===== src/rtl/as6501_rx_multi.sv =====
// as6501_rx_multi: multi-channel AS6501 TDC serial result receiver.
// Each channel deserialises an {idx, stop} word, tags it with the global
// counter value at frame start and parks it in a one-entry holding register.
// A round-robin arbiter merges the holding registers into an FWFT FIFO that
// drives an AXI-Stream master.
// Optional build macro AS6501_GATE_FILTER_EN: when defined, only words whose
// stop field lies in [gate_lo_i, gate_hi_i] are kept.
//
// Channel FSM states:
//   state | meaning
//   IDLE  | waiting for frame_i with enable_i high
//   SHIFT | shifting result bits in, bitcnt = bits already taken
module as6501_rx_multi #(
    parameter int NCH        = 4,
    parameter int IDX_W      = 8,
    parameter int STOP_W     = 16,
    parameter int GC_W       = 48,
    parameter int FIFO_DEPTH = 16,
    localparam int CW        = (NCH > 1) ? $clog2(NCH) : 1,
    localparam int LW        = $clog2(FIFO_DEPTH) + 1
) (
    input  logic                          lclk_i,
    input  logic                          lrst_i,
    input  logic                          enable_i,
    input  logic                          gc_rst_i,
    input  logic [NCH-1:0]                frame_i,
    input  logic [NCH-1:0]                sdi_i,
    input  logic [STOP_W-1:0]             gate_lo_i,
    input  logic [STOP_W-1:0]             gate_hi_i,
    output logic [GC_W+CW+IDX_W+STOP_W-1:0] m_axis_tdata,
    output logic                          m_axis_tvalid,
    input  logic                          m_axis_tready,
    output logic [GC_W-1:0]               gc_o,
    output logic [15:0]                   drop_cnt_o,
    output logic [15:0]                   frame_err_cnt_o,
    output logic [LW-1:0]                 fifo_level_o
);
    localparam int RES_W = IDX_W + STOP_W;
    localparam int DW    = GC_W + CW + RES_W;
    localparam int AW    = $clog2(FIFO_DEPTH);
    localparam int BW    = $clog2(RES_W + 1);

    typedef enum logic {IDLE, SHIFT} ch_state_t;

    logic [GC_W-1:0]  gc;
    ch_state_t        st      [NCH];
    logic [BW-1:0]    bitcnt  [NCH];
    logic [RES_W-2:0] shreg   [NCH];
    logic [GC_W-1:0]  gc_lat  [NCH];
    logic [RES_W-1:0] word    [NCH];
    logic [DW-1:0]    hold_data [NCH];
    logic [NCH-1:0]   hold_valid;
    logic [NCH-1:0]   done, accept, abort, drop, grant_oh;
    logic [3:0]       drop_n, err_n;
    logic [CW-1:0]    rr_ptr, grant_ch, cand;
    logic             grant_vld;

    logic [DW-1:0]    mem [FIFO_DEPTH];
    logic [AW-1:0]    wr_ptr, rd_ptr;
    logic [LW-1:0]    mem_cnt, level;
    logic [DW-1:0]    out_data;
    logic             out_valid, fifo_rd, fetch, fifo_full;

`ifndef AS6501_GATE_FILTER_EN
    wire unused_gate = ^{gate_lo_i, gate_hi_i};
`endif

    function automatic logic [15:0] sat_add(input logic [15:0] a, input logic [3:0] n);
        logic [16:0] s;
        s = {1'b0, a} + {13'b0, n};
        return s[16] ? 16'hFFFF : s[15:0];
    endfunction

    // Word completion, re-frame abort, gate decision and drop detection per channel
    always_comb begin
        drop_n = '0;
        err_n  = '0;
        for (int c = 0; c < NCH; c++) begin
            word[c]  = {shreg[c], sdi_i[c]};
            done[c]  = (st[c] == SHIFT) && enable_i && !frame_i[c] && (bitcnt[c] == BW'(RES_W - 1));
            abort[c] = (st[c] == SHIFT) && enable_i && frame_i[c];
`ifdef AS6501_GATE_FILTER_EN
            accept[c] = done[c] && (word[c][STOP_W-1:0] >= gate_lo_i)
                                && (word[c][STOP_W-1:0] <= gate_hi_i);
`else
            accept[c] = done[c];
`endif
            drop[c] = accept[c] && hold_valid[c] && !grant_oh[c];
            drop_n  = drop_n + 4'(drop[c]);
            err_n   = err_n + 4'(abort[c]);
        end
    end

    // Global counter: clear wins over count
    always_ff @(posedge lclk_i or posedge lrst_i) begin
        if (lrst_i)        gc <= '0;
        else if (gc_rst_i) gc <= '0;
        else if (enable_i) gc <= gc + GC_W'(1);
    end

    // Per-channel deserialiser FSMs
    always_ff @(posedge lclk_i or posedge lrst_i) begin
        if (lrst_i) begin
            for (int c = 0; c < NCH; c++) begin
                st[c]     <= IDLE;
                bitcnt[c] <= '0;
                shreg[c]  <= '0;
                gc_lat[c] <= '0;
            end
        end else begin
            for (int c = 0; c < NCH; c++) begin
                case (st[c])
                    IDLE: begin
                        if (enable_i && frame_i[c]) begin
                            st[c]     <= SHIFT;
                            shreg[c]  <= {{(RES_W-2){1'b0}}, sdi_i[c]};
                            gc_lat[c] <= gc;
                            bitcnt[c] <= BW'(1);
                        end
                    end
                    SHIFT: begin
                        if (!enable_i) begin
                            st[c] <= IDLE;
                        end else if (frame_i[c]) begin
                            shreg[c]  <= {{(RES_W-2){1'b0}}, sdi_i[c]};
                            gc_lat[c] <= gc;
                            bitcnt[c] <= BW'(1);
                        end else begin
                            shreg[c]  <= word[c][RES_W-2:0];
                            bitcnt[c] <= bitcnt[c] + BW'(1);
                            if (done[c]) st[c] <= IDLE;
                        end
                    end
                    default: st[c] <= IDLE;
                endcase
            end
        end
    end

    // Holding registers: a grant frees the slot on the same edge it may be refilled
    always_ff @(posedge lclk_i or posedge lrst_i) begin
        if (lrst_i) begin
            hold_valid <= '0;
            for (int c = 0; c < NCH; c++) hold_data[c] <= '0;
        end else begin
            for (int c = 0; c < NCH; c++) begin
                if (accept[c] && (!hold_valid[c] || grant_oh[c])) begin
                    hold_valid[c] <= 1'b1;
                    hold_data[c]  <= {gc_lat[c], CW'(c), word[c]};
                end else if (grant_oh[c]) begin
                    hold_valid[c] <= 1'b0;
                end
            end
        end
    end

    // Round-robin search starting at rr_ptr, blocked while the FIFO is full
    always_comb begin
        grant_vld = 1'b0;
        grant_ch  = '0;
        grant_oh  = '0;
        cand      = '0;
        if (!fifo_full) begin
            for (int i = 0; i < NCH; i++) begin
                cand = CW'((int'(rr_ptr) + i) % NCH);
                if (!grant_vld && hold_valid[cand]) begin
                    grant_vld = 1'b1;
                    grant_ch  = cand;
                end
            end
        end
        if (grant_vld) grant_oh[grant_ch] = 1'b1;
    end

    // Arbiter pointer: next search starts after the last granted channel
    always_ff @(posedge lclk_i or posedge lrst_i) begin
        if (lrst_i)         rr_ptr <= '0;
        else if (grant_vld) rr_ptr <= (int'(grant_ch) == NCH - 1) ? '0 : grant_ch + CW'(1);
    end

    assign fifo_rd   = out_valid && m_axis_tready;
    assign fetch     = (mem_cnt != '0) && (!out_valid || fifo_rd);
    assign level     = mem_cnt + LW'(out_valid);
    assign fifo_full = (level == LW'(FIFO_DEPTH));

    // FIFO storage, written by the arbiter grant
    always_ff @(posedge lclk_i) begin
        if (grant_vld) mem[wr_ptr] <= hold_data[grant_ch];
    end

    // FIFO pointers and the registered fall-through output stage
    always_ff @(posedge lclk_i or posedge lrst_i) begin
        if (lrst_i) begin
            wr_ptr    <= '0;
            rd_ptr    <= '0;
            mem_cnt   <= '0;
            out_valid <= 1'b0;
            out_data  <= '0;
        end else begin
            if (grant_vld) wr_ptr <= wr_ptr + AW'(1);
            if (fetch) begin
                out_data <= mem[rd_ptr];
                rd_ptr   <= rd_ptr + AW'(1);
            end
            if (fetch)        out_valid <= 1'b1;
            else if (fifo_rd) out_valid <= 1'b0;
            case ({grant_vld, fetch})
                2'b10:   mem_cnt <= mem_cnt + LW'(1);
                2'b01:   mem_cnt <= mem_cnt - LW'(1);
                default: mem_cnt <= mem_cnt;
            endcase
        end
    end

    // Saturating drop and frame-error counters
    always_ff @(posedge lclk_i or posedge lrst_i) begin
        if (lrst_i) begin
            drop_cnt_o      <= '0;
            frame_err_cnt_o <= '0;
        end else begin
            drop_cnt_o      <= sat_add(drop_cnt_o, drop_n);
            frame_err_cnt_o <= sat_add(frame_err_cnt_o, err_n);
        end
    end

    assign m_axis_tdata  = out_data;
    assign m_axis_tvalid = out_valid;
    assign gc_o          = gc;
    assign fifo_level_o  = level;

endmodule


===== config.mk =====
export PLATFORM = ihp-sg13g2
export DESIGN_NAME = as6501_rx_multi
export DESIGN_NICKNAME = d
export VERILOG_FILES = /design/src/rtl/as6501_rx_multi.sv
export SDC_FILE = /design/constraint.sdc
export NUM_CORES = 2
export LEC_CHECK = 0
export BUFFER_PORTS_ARGS = -buffer_cell sg13g2_buf_4
export CORE_ASPECT_RATIO = 0.8
export CORE_MARGIN = 24
export CORE_UTILIZATION = 66
export DETAILED_ROUTE_END_ITERATION = 10
export HOLD_SLACK_MARGIN = 0.15
export PLACE_DENSITY = 0.95
export SLEW_MARGIN = 20
export SYNTH_ARGS = -nofsm -noshare
export SYNTH_HDL_FRONTEND = slang
export SYNTH_SLANG_ARGS = --single-unit

===== constraint.sdc =====
create_clock -name lclk_i -period 38.6 [get_ports lclk_i]
set_clock_uncertainty 0.15 [all_clocks]
set_input_delay 7.72 -clock lclk_i [delete_from_list [all_inputs] [get_ports lclk_i]]
set_output_delay 7.72 -clock lclk_i [all_outputs]
set_load 0.02 [all_outputs]

==> run_summary.xml <==
<?xml version="1.0" encoding="UTF-8"?>
<metrics>
  <group name="place">
    <metric name="pre_cts_worst_setup_slack" unit="ps">27970</metric>
    <metric name="replace_congestion" unit="">0.496</metric>
    <metric name="placement.io_buffers" unit="">172</metric>
    <metric name="detailed_place_hpwl" unit="mm">245</metric>
    <metric name="placed_cells" unit="">8570</metric>
    <metric name="placed_area" unit="um2">168000</metric>
  </group>
  <group name="clock_network">
    <metric name="tritoncts" unit="">done</metric>
    <metric name="cts_post_setup_buffers_inserted" unit="">0</metric>
    <metric name="clkSinkCount" unit="">1957</metric>
    <metric name="numCtsBuffers" unit="">326</metric>
    <metric name="ctsHtreeMaxLevel" unit="">6</metric>
    <metric name="cts_root_buf" unit="">sg13g2_buf_16</metric>
    <metric name="post_cts.resized_instances" unit="">0</metric>
    <metric name="clock_insertion_delay_at_the_later_pin_of_the_skew_report" unit="ps">450</metric>
    <metric name="cts_hold_buf" unit="">120</metric>
    <metric name="max-clock-path-buffers" unit="">4</metric>
    <metric name="clkTransAtPathRegs" unit="ps">30</metric>
  </group>
  <group name="setup_path">
    <metric name="critical_path.most_common_cell" unit="">sg13g2_buf_1</metric>
    <metric name="required" unit="ps">38760</metric>
    <metric name="worst_ep_arrival_time" unit="ps">10480</metric>
    <metric name="start_kind" unit="">primary input</metric>
    <metric name="setup.worst_path.end_class" unit="">flip-flop</metric>
    <metric name="timing.critical_path.buf_inv" unit="">7</metric>
    <metric name="critical_path.cell_chain" unit="">buf_4 &gt; buf_1 &gt; buf_1 &gt; nand3b_1 &gt; nor4_1 &gt; nand2_1 &gt; buf_1 &gt; buf_1 &gt; buf_1 &gt; buf_1 &gt; mux2_1</metric>
    <metric name="worstSetupPathType" unit="">in2reg</metric>
    <metric name="critical-path-top-delay-family" unit="">buffers and inverters</metric>
    <metric name="top_fanout_value_on_the_critical_path" unit="">8</metric>
    <metric name="slowest_delay" unit="ps">450</metric>
    <metric name="standard_cell_with_the_maximum_stage_delay_on_the_critical_path" unit="">sg13g2_nand2_1</metric>
  </group>
  <group name="logic_synthesis">
    <metric name="synth_seq_area_share" unit="%">61.3</metric>
    <metric name="synth.ff_latch_count" unit="">1957</metric>
    <metric name="syn_avg_cell_area" unit="um2">22.2</metric>
    <metric name="yosysWarnings" unit="">1</metric>
    <metric name="synthesis.instances" unit="">7031</metric>
    <metric name="synth.lib_cells_used.distinct" unit="">37</metric>
    <metric name="synth_area" unit="um2">156000</metric>
    <metric name="ys_dominant_reg_cell" unit="">sg13g2_dfrbpq_1</metric>
  </group>
  <group name="finish">
    <metric name="layout_common_cells" unit="">sg13g2_dfrbpq_1, sg13g2_nand2_1, sg13g2_tiehi</metric>
    <metric name="synthToLayoutAreaGrowth" unit="%">18.3</metric>
    <metric name="design_area" unit="um2">185000</metric>
    <metric name="finish.net_count" unit="">9063</metric>
    <metric name="final_cell_count_no_fill" unit="">9028</metric>
    <metric name="antenna_cells_inserted" unit="">0</metric>
    <metric name="share_of_post_route_cells_with_drive_strength_above_1" unit="%">5.88</metric>
    <metric name="commonest_non_fill_non_tap_cell_in_the_layout" unit="">sg13g2_dfrbpq_1</metric>
  </group>
  <group name="run_status">
    <metric name="status" unit="">complete, but fails checks</metric>
    <metric name="failed_checks" unit="">max-fanout violations</metric>
  </group>
  <group name="floorplan">
    <metric name="tap-cell-count" unit="">0</metric>
    <metric name="io_pins" unit="">205</metric>
    <metric name="design.die.area" unit="um2">286000</metric>
    <metric name="floorplan.core_area" unit="um2">234000</metric>
    <metric name="initial_core_util" unit="%">66.7</metric>
    <metric name="dieWidth" unit="um">592</metric>
    <metric name="rows" unit="">114</metric>
    <metric name="die-height" unit="um">483</metric>
  </group>
  <group name="worst_hold_path">
    <metric name="worst_hold_path_class" unit="">reg2reg</metric>
  </group>
  <group name="global_routing">
    <metric name="antenna_found_initial" unit="">1</metric>
    <metric name="grt_overflow_total" unit="">0</metric>
    <metric name="grtUsagemetal2" unit="%">49.6</metric>
    <metric name="gr-usage-all-layers" unit="%">19.7</metric>
    <metric name="wire_length_of_the_first_global_routing_pass" unit="mm">645</metric>
    <metric name="grt_pass1_vias" unit="">70500</metric>
    <metric name="grt_max_degree" unit="">17</metric>
    <metric name="groute.layer.metal3.usage" unit="%">25.0</metric>
    <metric name="global_route.peak_usage_layer" unit="">Metal2</metric>
    <metric name="grt.metal4_usage" unit="%">7.34</metric>
  </group>
  <group name="timing">
    <metric name="fanout_violations" unit="">1</metric>
    <metric name="worst_slack" unit="ps">28280</metric>
    <metric name="final.period_utilization" unit="%">26.7</metric>
    <metric name="report.final.hold_viol_count" unit="">0</metric>
    <metric name="layout_min_cycle_time" unit="ps">10320</metric>
    <metric name="relSlewSlack" unit="%">58.9</metric>
    <metric name="max_slew.worst_pin.slew" unit="ps">1030</metric>
    <metric name="drv_slew" unit="">0</metric>
    <metric name="setup_viol" unit="">0</metric>
    <metric name="clock.fmax" unit="GHz">0.0969</metric>
    <metric name="rsz0062_at_grt" unit="">false</metric>
    <metric name="setup_tns_after_final_layout" unit="ps">0</metric>
  </group>
  <group name="detailed_routing">
    <metric name="post_drt_via_cell_ratio" unit="">8.23</metric>
    <metric name="drt_pre_antenna_iters" unit="">5</metric>
    <metric name="route.antenna.remaining_nets" unit="">0</metric>
    <metric name="routedWlPerCell" unit="um">50.3</metric>
    <metric name="number_of_remaining_drc_errors" unit="">0</metric>
    <metric name="initialDrtViolationCount" unit="">10500</metric>
    <metric name="num_vias" unit="">74300</metric>
    <metric name="detail_route.wirelength" unit="mm">455</metric>
  </group>
  <group name="power_and_ir_drop">
    <metric name="max-vdd-ir-drop" unit="mV">1.56</metric>
    <metric name="power.density_cell_area" unit="nW/um2">30.4</metric>
    <metric name="total_leakage_power" unit="nW">4840</metric>
  </group>
  <group name="job">
    <metric name="drv.max_cap_violation_count" unit="">0</metric>
  </group>
</metrics>
[tightest hold or removal path, cell delays in order, from the launching register on]
cell             delay [ps]
sg13g2_dfrbpq_1         180
sg13g2_nand2_1           40
sg13g2_o21ai_1           40
[cell families (layout without fill, tap and decap cells)]
| logic type | after synthesis | count (layout) | share of synthesized area [%] |
|---|---|---|---|
| and+or+nand+nor | 1632 | 1632 | 8.05 |
| xor gates and xnor gates | 84 | 84 | 0.780 |
| other | 1 | 1184 | 0.00464 |
| buffers and inverters | 899 | 1713 | 4.68 |
| AOI/OAI and AO/OA | 1463 | 1463 | 8.90 |
| DFF | 1957 | 1957 | 61.3 |
| muxes | 995 | 995 | 16.3 |
[through the flow]
stage	hold WS [ps]	utilization, %	power [mW]
final	145	78.9	5.62
after detailed placement	125	71.6	3.61
after floorplan	112	-	3.53
after CTS	150	78.9	5.54
after global routing	159	78.9	5.68
after global placement	120	71.6	3.59
[report_power, final]
part	switching, mW	internal [mW]
logic	0.320	0.476
clock network	0.697	1.27
registers	0.0349	2.82
[area by class of cell]
class	instances	area [um2]
Clock buffer	338	15300
Inverter	127	693
Fill cell	6681	49300
Multi-Input combinational cell	4174	53200
Timing Repair Buffer	1248	11400
Tie cell	1184	8590
Sequential cell	1957	95900
[flip-flops by register name (all words and copies together) (netlist names), 2 cells and up]
| signal | cells |
|---|---|
| bitcnt | 20 |
| drop_cnt_o | 16 |
| frame_err_cnt_o | 16 |
| gc_lat | 192 |
| gc_o | 48 |
| hold_data | 291 |
| hold_valid | 4 |
| m_axis_tdata | 74 |
| mem | 1184 |
| mem_cnt | 5 |
| rd_ptr | 4 |
| rr_ptr | 2 |
| shreg | 92 |
| st | 4 |
| wr_ptr | 4 |
[Yosys cell counts, types with 3 or more instances]
cell             number  area, um2
sg13g2_a21oi_1      100        907
sg13g2_buf_4         17        247
sg13g2_nor3_1        26        236
sg13g2_mux4_1       370      14100
sg13g2_buf_8          8        189
sg13g2_xor2_1        27        392
sg13g2_a22oi_1       96       1040
sg13g2_nand3_1       35        318
sg13g2_nand3b_1       5       63.5
sg13g2_nand2b_1      17        154
sg13g2_and4_1         9        131
sg13g2_xnor2_1       57        827
sg13g2_buf_2        363       3290
sg13g2_a221oi_1      75       1090
sg13g2_a21o_1        13        165
sg13g2_buf_1        381       2770
sg13g2_nor4_1         5       54.4
sg13g2_nor3_2         4       65.3
sg13g2_mux2_1       625      11300
sg13g2_nand2_2        5       54.4
sg13g2_o21ai_1     1177      10700
sg13g2_buf_16         3        136
sg13g2_dfrbpq_1    1957      95900
sg13g2_and3_1         9        114
sg13g2_nor4_2         7        152
sg13g2_nand2_1     1220       8850
sg13g2_and2_1        95        862
sg13g2_nor2_1       156       1130
sg13g2_or2_1          4       36.3
sg13g2_nand4_1       14        152
sg13g2_inv_1        126        686
sg13g2_nor2b_1       17        154
[layer usage]
metal / vias up / wire length (um)
Metal5: - / 2280
Metal4: 350 / 86500
Metal3: 8705 / 163000
Metal2: 35900 / 202000
Metal1: 29300 / -
[worst paths after layout]
path                                       startpoint                            to  slack [ps]  cells after the start
max in group asynchronous                      lrst_i  m_axis_tdata[37]$_DFFE_PP0P_       28610                     10
worst max-delay path                         enable_i    hold_data[170]$_DFFE_PP0P_       28280                     11
worst min register to register  mem[10][10]$_DFFE_PP_         mem[10][10]$_DFFE_PP_         150                      2
min in group asynchronous                      lrst_i          gc_o[40]$_DFFE_PP0P_        7480                      2
worst min-delay path            mem[10][10]$_DFFE_PP_         mem[10][10]$_DFFE_PP_         150                      2
worst max register to register  rd_ptr[0]$_DFFE_PP0P_  m_axis_tdata[17]$_DFFE_PP0P_       34140                     11
Note: power is estimated with default switching activity, not from simulation.
